<file path="config.mk">
export PLATFORM = ihp-sg13g2
export DESIGN_NAME = delay_fx_core
export DESIGN_NICKNAME = d
export VERILOG_FILES = /design/src/rtl/delay_fx_core.sv
export SDC_FILE = /design/constraint.sdc
export NUM_CORES = 1
export LEC_CHECK = 0
export ABC_AREA = 1
export BUFFER_PORTS_ARGS = -buffer_cell sg13g2_buf_2
export CAP_MARGIN = 20
export CORE_MARGIN = 20
export CORE_UTILIZATION = 44
export DETAILED_ROUTE_END_ITERATION = 8
export GPL_TIMING_DRIVEN = 0
export MAX_ROUTING_LAYER = Metal4
export PLACE_DENSITY = 0.61
export SLEW_MARGIN = 20
export SYNTH_ARGS = -nofsm -noshare
export SYNTH_HDL_FRONTEND = slang
export SYNTH_SLANG_ARGS = --single-unit
</file>
<file path="constraint.sdc">
create_clock -name clk -period 1.8 [get_ports clk]
set_clock_uncertainty 0.1 [all_clocks]
set_input_delay 0.27 -clock clk [delete_from_list [all_inputs] [get_ports clk]]
set_output_delay 0.27 -clock clk [all_outputs]
set_load 0.02 [all_outputs]
</file>
<file path="src/rtl/delay_fx_core.sv">
// Delay-line effects engine: one 12-bit sample in, one processed sample out, with
// optional reverb feedback written into a circular line and an LFO-swept chorus tap.
module delay_fx_core #(
   parameter int ADDR_W       = 16,
   parameter int CHORUS_BASE  = 1000,
   parameter int CHORUS_DEPTH = 500,
   parameter int LFO_DIV      = 20,
   parameter int REVERB_DLY   = 5000
) (
   input  logic              clk,
   input  logic              reset,
   input  logic              sample_valid,
   input  logic [11:0]       sample_in,
   input  logic              chorus_on,
   input  logic              reverb_on,
   output logic [ADDR_W-1:0] mem_addr,
   output logic              mem_we,
   output logic [15:0]       mem_wdata,
   input  logic [15:0]       mem_rdata,
   output logic [11:0]       sample_out,
   output logic              out_valid,
   output logic              overrun
);

   typedef enum logic [2:0] {IDLE, RD_C, RD_R, CAP, WR, OUT} state_t;

   localparam logic [ADDR_W-1:0] CB       = ADDR_W'(CHORUS_BASE);
   localparam logic [ADDR_W-1:0] RDLY     = ADDR_W'(REVERB_DLY);
   localparam logic [ADDR_W-1:0] DEPTH    = ADDR_W'(CHORUS_DEPTH);
   localparam logic [ADDR_W-1:0] FILL_MAX = '1;
   localparam int                DIV_W    = (LFO_DIV > 1) ? $clog2(LFO_DIV) : 1;
   localparam logic [DIV_W-1:0]  DIV_LAST = DIV_W'(LFO_DIV - 1);

   state_t            state;
   logic [ADDR_W-1:0] wr_ptr;
   logic [ADDR_W-1:0] fill;
   logic [ADDR_W-1:0] lfo;
   logic              lfo_up;
   logic [DIV_W-1:0]  div_cnt;

   logic [11:0]       x_p0;
   logic [11:0]       dc_p1;
   logic [11:0]       dr_p2;
   logic [11:0]       w_c;
   logic [11:0]       y_c;
   logic [ADDR_W-1:0] c_dly;
   logic              unused_rdata;

   // Halved 13-bit sum; the dropped LSB truncates toward zero.
   function automatic logic [11:0] avg12(input logic [11:0] a, input logic [11:0] b);
      logic [12:0] s;
      s = {1'b0, a} + {1'b0, b};
      return s[12:1];
   endfunction

   // Taps reaching behind the first sample since reset read as midscale.
   function automatic logic [11:0] prime(input logic [ADDR_W-1:0] filled,
                                         input logic [ADDR_W-1:0] dly,
                                         input logic [11:0]       rd);
      return (filled < dly) ? 12'h800 : rd;
   endfunction

   assign unused_rdata = ^mem_rdata[15:12];
   assign c_dly        = CB + lfo;
   assign w_c          = reverb_on ? avg12(x_p0, dr_p2) : x_p0;
   assign y_c          = chorus_on ? avg12(w_c, dc_p1) : w_c;
   assign mem_we       = (state == WR);
   assign mem_wdata    = {4'b0, w_c};

   always_comb begin
      mem_addr = wr_ptr;
      case (state)
         RD_C:    mem_addr = wr_ptr - c_dly;
         RD_R:    mem_addr = wr_ptr - RDLY;
         default: mem_addr = wr_ptr;
      endcase
   end

   // p0: input latch, p1: chorus tap, p2: reverb tap
   always_ff @(posedge clk) begin
      if (state == IDLE && sample_valid) x_p0 <= sample_in;
      if (state == RD_R) dc_p1 <= prime(fill, c_dly, mem_rdata[11:0]);
      if (state == CAP)  dr_p2 <= prime(fill, RDLY, mem_rdata[11:0]);
   end

   always_ff @(posedge clk) begin
      if (!reset) begin
         state      <= IDLE;
         out_valid  <= 1'b0;
         sample_out <= 12'h000;
         overrun    <= 1'b0;
         wr_ptr     <= '0;
         fill       <= '0;
         lfo        <= '0;
         lfo_up     <= 1'b1;
         div_cnt    <= '0;
      end else begin
         out_valid <= 1'b0;
         if (sample_valid && state != IDLE) overrun <= 1'b1;
         case (state)
            IDLE: if (sample_valid) state <= RD_C;
            RD_C: state <= RD_R;
            RD_R: state <= CAP;
            CAP:  state <= WR;
            WR: begin
               state      <= OUT;
               out_valid  <= 1'b1;
               sample_out <= y_c;
            end
            OUT: begin
               state  <= IDLE;
               wr_ptr <= wr_ptr + ADDR_W'(1);
               if (fill != FILL_MAX) fill <= fill + ADDR_W'(1);
               if (div_cnt == DIV_LAST) begin
                  div_cnt <= '0;
                  // Triangle turns around on the end value itself, never dwelling there.
                  if (DEPTH != '0) begin
                     if (lfo_up) begin
                        lfo <= lfo + ADDR_W'(1);
                        if (lfo + ADDR_W'(1) == DEPTH) lfo_up <= 1'b0;
                     end else begin
                        lfo <= lfo - ADDR_W'(1);
                        if (lfo == ADDR_W'(1)) lfo_up <= 1'b1;
                     end
                  end
               end else begin
                  div_cnt <= div_cnt + DIV_W'(1);
               end
            end
            default: state <= IDLE;
         endcase
      end
   end

endmodule

</file>
==> impl_metrics.csv, run 1 <==
group,metric,value,unit
clock_network,clockBufferDepth,2,
routing,wl_metal3,13.11,mm
timing,timing.hold.ws,0.04681,ns
timing,finalMaxSlewViolations,0,
clock_network,clock_sinks,107,
timing,drv_fanout,1,
timing,fin_ws,-0.8363,ns
finish,final_core_util,61.74,%
global_route,antenna_found_initial,0,
timing,setup_tns,-19.47,ns
global_route,grt_max_degree,17,
routing,dr.pass1.iters,4,
min_path,min_from,"mem_rdata[9]",
routing,routedWlPerCell,21.64,um
clock_network,cts_root_buf,"buf_8",
timing,finalCritPeriodShare,146.5,%
timing,relSlewSlack,85.46,%
placed_design,gp_congestion,0.6396,
min_path,hp-class,"input port to flop",
placed_design,placed_area,15550,sq um
setup_path,cp-start-kind,"flop",
clock_network,clkTransAtPathRegs,0.03,ns
synthesis,syn_inst,1129,
synthesis,avgSynthCellArea,12.30,sq um
finish,multi_input_area,7858,sq um
timing,fmax,379.3,MHz
finish,finalInstanceArea,19010,sq um
floorplan,chipWidth,217.7,um
setup_path,crit_chain,"xor2_1 -> nor2_2 -> a21oi_2 -> nor2_2 -> a21oi_2 -> nor2_2 -> a21oi_2 -> a21oi_2 -> o21ai_1 -> nand2_1 -> nand3_1 -> nand2_2 -> nand3_1 -> nand2_1 -> nand3_1 -> nand2_2 -> buf_1 -> nand2_2 -> nand2_2 -> nand3_1 -> nand2_1 -> o21ai_1 -> buf_2",
setup_path,slowest_stage,"dfrbpq_2",
synthesis,synthSimpleGateAreaFrac,35.64,%
routing,viasPerCell,5.412,
power,pwr-share-seq,44.2,%
outcome,status,"finished with violations",
floorplan,die_h,217.7,um
synthesis,syn_area,13890,sq um
routing,metal4_wirelength,1.942,mm
timing,rsz0062_at_grt,"yes",
finish,syn_to_final_growth,36.89,%
finish,seqCellArea,5271,sq um
finish,fillers,1699,
clock_network,hold_buffers,0,
finish,diodes,0,
setup_path,cp.required,1.43,ns
setup_path,critical_path_class,"flop to primary output",
clock_network,numCtsBuffers,17,
synthesis,ys.flop_type,"dfrbpq_1",
power,combPwrFrac,28.9,%
synthesis,muxShareOfSynthArea,0.6532,%
synthesis,ys_ff_latch,107,
routing,wl_metal2,18.46,mm
setup_path,endpoint_kind,"primary output",
routing,initialDrtViolationCount,397,
global_route,grt_pass1_wl,50.65,mm
global_route,track_usage,12.68,%
power,switching_share,25.93,%
floorplan,core,30800,sq um
placed_design,port_buffers,69,
synthesis,synth_compound_area_share,12.64,%
floorplan,die-area,47380,sq um
setup_path,crit_path_max_fanout,3,
setup_path,r2r_cells,23,
power,ir_drop,7.719,mV
finish,nets,1569,
clock_network,clock_latency,0.30,ns
floorplan,n_tap_cell,0,
power,power_density,420.6,nW/um^2
timing,tightestPinTransition,0.3646,ns
floorplan,io_pins,80,
setup_path,slowest_delay,0.21,ns
timing,min_period,2.636,ns
placed_design,pre_cts_slack,-0.8493,ns
routing,drc_errors,0,
synthesis,yosysSeqAreaShare,37.74,%
routing,vias,8383,
timing,finalHoldViolCount,0,
min_path,holdPathEnd,"dr_p2[9]",
setup_path,cp.arrival,2.27,ns
synthesis,synth-xor-area-share,3.762,%
clock_network,h-tree-depth,4,
power,p_clk_share,26.9,%
power,p_switching,0.002074,W
floorplan,floorplan.initialDensity,45.10,%
global_route,grt_pass1_vias,7996,
placed_design,dpl.hpwl,24.47,mm
routing,ant_nets,0,
routing,drt_wl_total,33.51,mm
timing,setup_viol,55,
setup_path,reg2reg_setup_slack,-0.48,ns
power,intPower,0.005922,W
outcome,violations,"max-fanout violations, negative setup slack",
synthesis,ys_types,38,
synthesis,ys_warn_count,1,
setup_path,r2r-end,"sample_out[11]",
min_path,hold_path_depth,3,
setup_path,reg2reg_from,"x_p0[0]",
clock_network,cts_tree,"done",
job,cap_viol_max_count,0,
finish,final_layout_size_suffix_gt1_share,23.82,%
global_route,overflow,0,
synthesis,synth_comb_area_leader,"simple AND/OR/NAND/NOR gates",
floorplan,rows,46,
power,p_leak,848.7,nW
## power by group through the flow
stage / sequential (W) / clock, W / combinational [W]
2_1_floorplan: 0.00354 / 0 / 0.00114
3_3_place_gp: 0.00355 / 0 / 0.00158
3_5_place_dp: 0.00356 / 0 / 0.00162
4_1_cts: 0.00353 / 0.00220 / 0.00184
5_1_grt: 0.00355 / 0.00229 / 0.00251
6_report: 0.00353 / 0.00215 / 0.00231
## area by class of cell
class / count / share of cell area, %
plain buffers: 43 / 2.271
clock buffers: 27 / 4.323
clock inverters: 5 / 0.1431
inverters: 162 / 5.134
multi-input cells: 814 / 41.33
flip-flops and latches: 107 / 27.72
tie cells: 111 / 4.237
repair buffers: 280 / 14.84
## synth_stat cells (24+ instances only)
library cell,instances,area [sq um]
dfrbpq_1,107,5242
nand3_1,80,725.8
nor2_1,134,972.5
xnor2_1,25,362.9
nor3_1,48,435.5
nand2b_1,24,217.7
buf_1,34,246.8
nand2_2,34,370.1
o21ai_1,85,771.1
a21oi_1,77,698.5
inv_1,155,843.7
nand2_1,202,1466
## repair_timing
item                       CTS  global route
resized for setup           66           175
setup endpoints to repair   75            80
gates cloned                 0             0
pin swaps                   43            90
setup buffers              155           147
## flip-flops by register name, indices dropped and copies added (netlist names)
register	count
lfo	16
sample_out	12
div_cnt	5
dc_p1	12
state	3
fill	16
wr_ptr	16
lfo_up	1
dr_p2	12
out_valid	1
overrun	1
x_p0	12
## routing by layer
metal,track usage (%),part of all wire (%),vias up
Metal5,-,0,-
Metal4,0.5551,5.8,0
Metal3,12.92,39,249
Metal2,24.50,55,3708
Metal1,-,-,4426
## metrics by stage
step / std cells / power, W
finish: 1549 / 0.007997
global route: 1549 / 0.008351
global placement: 1307 / 0.005131
detailed placement: 1335 / 0.005178
floorplan: 1238 / 0.004675
CTS: 1511 / 0.007574
## cells by family after synthesis
kind of cell / Yosys count
DFF: 107
other: 2
xor gates and xnor gates: 36
AOI/OAI and AO/OA: 184
muxes: 5
buffers and inverters: 206
and+or+nand+nor: 589
## worst max-delay path by stage
| stage | startpoint | cells after the start | slack (ns) | end |
|---|---|---|---|---|
| final | lfo[1] | 23 | -0.84 | mem_addr[14] |
| after global routing | lfo[1] | 23 | -0.99 | mem_addr[14] |
| after CTS | lfo[1] | 24 | -0.86 | mem_addr[15] |
| after detailed placement | lfo[3] | 22 | -0.85 | mem_addr[15] |
| after global placement | lfo[3] | 21 | -0.66 | mem_addr[15] |
| after floorplan | lfo[1] | 22 | -0.29 | mem_addr[14] |
## layout by cell type, fill, tap and decap left out, types with 4 or more instances in the layout
cell,n
buf_2,82
buf_1,207
nor3_2,22
buf_4,5
nand4_1,10
a21oi_1,66
buf_16,20
and3_1,4
nand2b_1,21
tielo,4
nor2_2,48
inv_2,16
o21ai_1,85
inv_4,5
mux2_1,5
nand3_1,80
nor2_1,100
tiehi,107
xnor2_1,25
buf_8,36
nand2_1,158
a21oi_2,20
nor3_1,30
nand2b_2,8
a22oi_1,7
nor4_1,4
nand2_2,78
nor2b_1,8
dfrbpq_1,91
nor2b_2,5
nand3b_1,6
a21o_1,4
dfrbpq_2,16
inv_1,143
xor2_1,11
## worst max-delay path, delay by kind of cell (launching register included)
kind | cells | cell delay [ns]
xor gates and xnor gates | 1 | 0.14
and+or+nand+nor | 14 | 0.86
buffers and inverters | 2 | 0.21
DFF | 1 | 0.21
AOI/OAI and AO/OA | 6 | 0.54
(Power assumes the default switching activity.)
==> run 2, diff against run 1 <==
--- a/config.mk
+++ b/config.mk
@@ -5,7 +5,6 @@
 export SDC_FILE = /design/constraint.sdc
 export NUM_CORES = 1
 export LEC_CHECK = 0
-export ABC_AREA = 1
 export BUFFER_PORTS_ARGS = -buffer_cell sg13g2_buf_2
 export CAP_MARGIN = 20
 export CORE_MARGIN = 20
==> run 2 against run 1 <==
  * The flow still finishes with violations (max-fanout violations, negative setup slack)
  * Final area grew 6.4%
  * Cell count grew 0.45%
  * Sequential power shrank 4%
  * Sequential share of layout area shrank 1.7 points
  * Critical path depth shrank 4
  * Count of clock-buffer cells in the layout is the same
  * Power shrank 9.2%
  * Synthesized cell count grew 3.4%
  * Clock power is essentially flat
  * Critical path type unchanged
  * Highest routed layer unchanged
==> impl_metrics.csv, run 2 <==
group,metric,value,unit
placed_design,port_buffers,68,
timing,drv_fanout,1,
setup_path,critical_path_class,"flop to primary output",
routing,metal4_wirelength,1.047,mm
floorplan,die_h,227.8,um
floorplan,rows,48,
finish,fillers,1928,
routing,top_layer,"Metal4",
setup_path,cp_top_family,"compound AO/OA/AOI/OAI gates",
clock_network,numCtsBuffers,17,
synthesis,ys_ff_latch,107,
clock_network,h-tree-depth,4,
floorplan,core,33970,sq um
job,cap_viol_max_count,0,
routing,ant_nets,0,
floorplan,io_pins,80,
finish,seqCellArea,5264,sq um
synthesis,synth.area.top_cells,"dfrbpq_1, xnor2_1, nor2_1",
synthesis,synth_commonest_cells,"nor2_1, dfrbpq_1, buf_1, o21ai_1, nand2_1",
global_route,grt_max_degree,17,
clock_network,hold_buffers,0,
finish,syn_to_final_growth,30.36,%
power,power_density,359.0,nW/um^2
finish,nets,1576,
setup_path,cp.arrival,2.89,ns
clock_network,clock_latency,0.31,ns
setup_path,endpoint_kind,"primary output",
timing,min_period,3.261,ns
routing,viasPerCell,5.675,
power,power.total,0.007264,W
routing,vias,8830,
timing,fin_ws,-1.461,ns
synthesis,ys_warn_count,1,
setup_path,slowest_delay,0.21,ns
synthesis,avgSynthCellArea,13.30,sq um
placed_design,dp_cells,1389,
setup_path,worst-path-buf-inv,5,
outcome,violations,"max-fanout violations, negative setup slack",
global_route,antenna_found_initial,0,
global_route,grt_pass1_vias,8858,
clock_network,clkTransAtPathRegs,0.03,ns
synthesis,syn_inst,1167,
power,ir_drop,7.671,mV
setup_path,crit_chain,"buf_8 -> nand2b_2 -> a221oi_1 -> o21ai_1 -> o21ai_1 -> buf_1 -> o21ai_1 -> o21ai_1 -> nor3_2 -> a221oi_1 -> buf_2 -> o21ai_1 -> a22oi_1 -> buf_4 -> mux2_2 -> and3_1 -> nor4_2 -> nand4_1 -> buf_2",
timing,rsz0062_at_grt,"yes",
clock_network,clockBufferDepth,2,
clock_network,clock_sinks,107,
finish,final_common_cell,"buf_1",
placed_design,dpl.hpwl,27.25,mm
routing,drc_errors,0,
timing,tightestPinTransition,0.3828,ns
synthesis,synth.most_common_cell,"nor2_1",
timing,setup_viol,47,
routing,drt_wl_total,37.29,mm
synthesis,syn_area,15520,sq um
floorplan,die-area,51890,sq um
min_path,hp-class,"input port to flop",
synthesis,synth_area_leader_cell,"dfrbpq_1",
synthesis,yosysSeqAreaShare,33.78,%
setup_path,cp_common_cell,"o21ai_1",
finish,multi_input_area,9150,sq um
clock_network,cts_tree,"done",
synthesis,ys.flop_type,"dfrbpq_1",
power,p_leak,965.0,nW
setup_path,slowest_stage,"o21ai_1",
floorplan,chipWidth,227.8,um
outcome,status,"finished with violations",
finish,diodes,0,
finish,stdcell_count,1556,
timing,finalHoldViolCount,0,
routing,wl_metal2,17.93,mm
finish,final_layout_size_suffix_gt1_share,18.57,%
routing,dr.pass1.iters,6,
floorplan,n_tap_cell,0,
placed_design,gp_congestion,0.6314,
setup_path,crit_path_max_fanout,5,
routing,routedWlPerCell,23.96,um
setup_path,cp.required,1.43,ns
clock_network,cts_root_buf,"buf_8",
timing,relSlewSlack,84.74,%
floorplan,floorplan.initialDensity,45.69,%
finish,top_regs,"fill (16), lfo (16), wr_ptr (16)",
routing,initialDrtViolationCount,491,
synthesis,ys_types,38,
global_route,overflow,0,
synthesis,synth_top_area_share,33.78,%
timing,fmax,306.6,MHz
setup_path,cp-start-kind,"flop",
finish,final_cell_mix,"buf_1, nor2_1, buf_2, tiehi, o21ai_1",
routing,wl_metal3,18.30,mm
timing,finalCritPeriodShare,181.2,%
global_route,track_usage,13.17,%
global_route,grt_pass1_wl,57.53,mm
timing,finalMaxSlewViolations,0,
## run 2: cell count changes after synthesis, sizes merged, moves of 20 or more
cell    change
inv        -88
a221oi     +29
nand3      -38
nand2     -149
buf        +83
xnor2      +56
and2       +25
xor2       +20
a22oi      +28
## run 2: final timing paths
check	slack [ns]	end	start	depth (start not counted)
min	0.03	dc_p1[0]	mem_rdata[0]	3
max reg2reg	-0.78	sample_out[9]	x_p0[0]	21
max	-1.46	mem_addr[13]	lfo[1]	19
min reg2reg	0.18	overrun	overrun	2
## run 2: worst register-to-register path, stage by stage (launching register included)
cell,delay [ns]
dfrbpq_2,0.20
a21o_1,0.12
a221oi_1,0.07
buf_2,0.10
o21ai_1,0.10
buf_4,0.14
nand4_1,0.14
nand3_1,0.08
buf_2,0.10
a21oi_1,0.07
o21ai_1,0.11
buf_4,0.15
o21ai_1,0.07
o21ai_1,0.09
buf_2,0.10
a221oi_1,0.07
buf_2,0.11
buf_2,0.08
or2_1,0.10
and4_1,0.09
nor4_2,0.16
a21oi_1,0.09
## run 2: layer usage
metal | vias to the layer above | global-route usage [%]
Metal5 | - | -
Metal4 | 0 | 0.2040
Metal3 | 230 | 16.79
Metal2 | 3921 | 21.48
Metal1 | 4679 | -
## run 2: through the flow
stage          area, sq um  hold slack, ns  TNS, ns  setup slack (ns)  utilization [%]
6_report             20230         0.03234   -30.09            -1.461            59.56
2_1_floorplan        16410          0.1626   -13.01           -0.9927                -
4_1_cts              19650         0.01389   -32.12            -1.471            57.85
3_3_place_gp         17030          0.1725   -28.66            -1.290            50.13
3_5_place_dp         17350          0.1768   -40.66            -1.430            51.10
5_1_grt              20230        0.001119   -39.33            -1.697            59.56
## run 2: cell families after synthesis
family | Yosys count | share of synthesized area [%]
and+or+nand+nor | 471 | 26.74
AOI/OAI and AO/OA | 254 | 16.99
buffers and inverters | 201 | 9.565
xor gates and xnor gates | 112 | 10.48
DFF | 107 | 33.78
muxes | 20 | 2.350
other | 2 | 0.09354
## run 2: timing repair
| item | 4_1_cts | 5_1_grt |
|---|---|---|
| endpoints found under the hold margin | 0 | 0 |
| endpoints found under the setup margin | 81 | 85 |
| resized for setup | 103 | 120 |
| pin swaps | 105 | 108 |
| setup buffers | 138 | 76 |
| gates cloned | 0 | 0 |
## run 2: report_power, final
group | switching, W | internal [W]
registers | 0.0000401 | 0.00334
logic | 0.000879 | 0.000842
clock network | 0.000758 | 0.00140
## run 2: final cells by class
class | count | share of cell area [%]
sequential | 107 | 26.02
inverter | 74 | 2.099
tie | 111 | 3.982
clock inverter | 5 | 0.1345
clock buffer | 27 | 4.063
buffer | 105 | 4.538
multi-input combinational | 857 | 45.23
timing repair buffer | 270 | 13.94
==> run 3, diff against run 2 <==
--- a/config.mk
+++ b/config.mk
@@ -10,6 +10,7 @@
 export CORE_MARGIN = 20
 export CORE_UTILIZATION = 44
 export DETAILED_ROUTE_END_ITERATION = 8
+export GPL_ROUTABILITY_DRIVEN = 0
 export GPL_TIMING_DRIVEN = 0
 export MAX_ROUTING_LAYER = Metal4
 export PLACE_DENSITY = 0.61
@@ -17,3 +18,4 @@
 export SYNTH_ARGS = -nofsm -noshare
 export SYNTH_HDL_FRONTEND = slang
 export SYNTH_SLANG_ARGS = --single-unit
+export TNS_END_PERCENT = 10
==> run 3 against run 2 <==
  * Global-route usage is 0.72 points lower
  * Critical endpoint unchanged
  * Hold slack better by 0.0047 ns
  * Largest cell class unchanged
  * The flow still finishes with violations (max-fanout violations, negative setup slack)
  * Non-clock buffer count is 58 lower
  * Final area is 4.3% lower
  * Clock power is 4% lower
==> impl_metrics.csv, run 3 (synthesis gave the netlist of run 2 again) <==
group,metric,value,unit
outcome,status,"finished with violations",
outcome,violations,"max-fanout violations, negative setup slack",
min_path,min_from,"mem_rdata[0]",
setup_path,cp_common_cell,"o21ai_1",
setup_path,cp.required,1.43,ns
global_route,grt_use_metal2,20.24,%
floorplan,chipWidth,227.8,um
power,ir_drop,15.24,mV
global_route,grt_util_metal4,0.1700,%
setup_path,reg2reg_from,"x_p0[0]",
power,p_leak,996.5,nW
routing,drc_errors,0,
setup_path,endpoint_kind,"primary output",
setup_path,crit_chain,"buf_8 -> nand2b_2 -> a221oi_1 -> o21ai_1 -> o21ai_1 -> buf_2 -> buf_1 -> nor2_2 -> nor4_2 -> nor3_2 -> a221oi_1 -> buf_1 -> o21ai_1 -> a22oi_1 -> buf_4 -> mux2_2 -> and3_1 -> nor4_2 -> nand4_1 -> buf_2",
timing,setup_viol,48,
timing,min_period,3.199,ns
job,cap_viol_max_count,0,
finish,finalInstanceArea,19370,sq um
placed_design,pre_cts_slack,-1.378,ns
setup_path,cp.arrival,2.83,ns
floorplan,n_tap_cell,0,
timing,tightestPinTransition,0.3770,ns
routing,viasPerCell,5.739,
clock_network,h-tree-depth,4,
global_route,grt-busiest-layer,"Metal2",
floorplan,core,33970,sq um
global_route,grt_pass1_wl,54.54,mm
timing,rsz0062_at_grt,"yes",
floorplan,die-area,51890,sq um
routing,dr.pass1.iters,4,
setup_path,crit_path_max_fanout,7,
finish,top_regs,"fill (16), lfo (16), wr_ptr (16)",
routing,wl_metal3,17.24,mm
routing,initialDrtViolationCount,395,
timing,timing.hold.ws,0.03701,ns
global_route,overflow,0,
timing,finalCritPeriodShare,177.7,%
setup_path,slowest_stage,"dfrbpq_2",
clock_network,hold_buffers,0,
timing,fmax,312.6,MHz
finish,diodes,0,
finish,final_common_cell,"buf_1",
clock_network,clkTransAtPathRegs,0.03,ns
placed_design,placed_area,17270,sq um
setup_path,cp-start-kind,"flop",
placed_design,dpl.hpwl,27.43,mm
routing,metal4_wirelength,1.166,mm
finish,final_cell_mix,"buf_1, nor2_1, buf_2, tiehi, dfrbpq_1",
finish,final_core_util,57.03,%
global_route,antenna_found_initial,0,
floorplan,rows,48,
timing,setup_tns,-30.34,ns
timing,finalMaxSlewViolations,0,
finish,nets,1518,
placed_design,port_buffers,68,
setup_path,reg2reg_setup_slack,-0.85,ns
floorplan,die_h,227.8,um
routing,wl_metal2,17.04,mm
setup_path,critical_path_class,"flop to primary output",
timing,relSlewSlack,84.97,%
finish,final_layout_size_suffix_gt1_share,15.86,%
routing,routedWlPerCell,23.82,um
clock_network,numCtsBuffers,17,
floorplan,io_pins,80,
timing,fin_ws,-1.399,ns
global_route,grt_max_degree,17,
floorplan,floorplan.initialDensity,45.69,%
timing,drv_fanout,1,
min_path,hp-class,"input port to flop",
finish,fillers,2006,
timing,finalHoldViolCount,0,
routing,vias,8539,
routing,ant_nets,0,
global_route,grt_pass1_vias,8534,
clock_network,clock_sinks,107,
routing,drt_wl_total,35.45,mm
power,power_density,358.3,nW/um^2
global_route,use_metal3,15.94,%
setup_path,slowest_delay,0.19,ns
setup_path,crit_start,"lfo[1]",
clock_network,clockBufferDepth,2,
clock_network,clock_latency,0.30,ns
clock_network,cts_root_buf,"buf_8",
global_route,track_usage,12.45,%
clock_network,cts_tree,"done",
finish,syn_to_final_growth,24.82,%
## run 3: changes by cell type in the layout (fill, tap and decap cells not counted), sizes merged
cell  previous run  this run
buf            402       334
## run 3: path summary, 6_finish.rpt
| path | endpoint | depth (start not counted) |
|---|---|---|
| max | mem_addr[13] | 20 |
| min reg2reg | overrun | 2 |
| min | dc_p1[0] | 3 |
| max reg2reg | sample_out[9] | 20 |
## run 3: report_power, final
part	switching [W]	internal [W]	total, W
registers	0.0000315	0.00334	0.00337
logic	0.000824	0.000675	0.00150
clock network	0.000732	0.00134	0.00207
## run 3: cell type report
class	count	area, sq um	share of cell area [%]
sequential	107	5253	27.12
tie	111	805.6	4.159
clock inverter	5	27.22	0.1405
buffer	124	1225	6.323
clock buffer	17	749.3	3.868
inverter	74	406.4	2.098
timing repair buffer	193	1858	9.592
multi-input combinational	857	9047	46.70
## run 3: critical path: cells and delay by family (launching register included)
| kind | cells | cell delay [ns] |
|---|---|---|
| muxes | 1 | 0.19 |
| buffers and inverters | 6 | 0.64 |
| and+or+nand+nor | 7 | 0.77 |
| DFF | 1 | 0.19 |
| AOI/OAI and AO/OA | 6 | 0.74 |
## run 3: timing repair
| action | 4_1_cts | 5_1_grt |
|---|---|---|
| pin swaps | 51 | 73 |
| endpoints found under the setup margin | 83 | 88 |
| resized for setup | 55 | 96 |
| setup buffers | 35 | 51 |
## run 3: metrics by stage
step | power, W | std cells
2_1_floorplan | 0.004280 | 1276
3_3_place_gp | 0.004605 | 1344
3_5_place_dp | 0.004651 | 1389
4_1_cts | 0.006809 | 1444
5_1_grt | 0.007225 | 1488
6_report | 0.006941 | 1488
## run 3: metal layers
metal	share of wire, %	vias to the layer above
Metal1	-	4550
Metal2	48	3805
Metal3	49	184
Metal4	3.3	0
Metal5	0	-
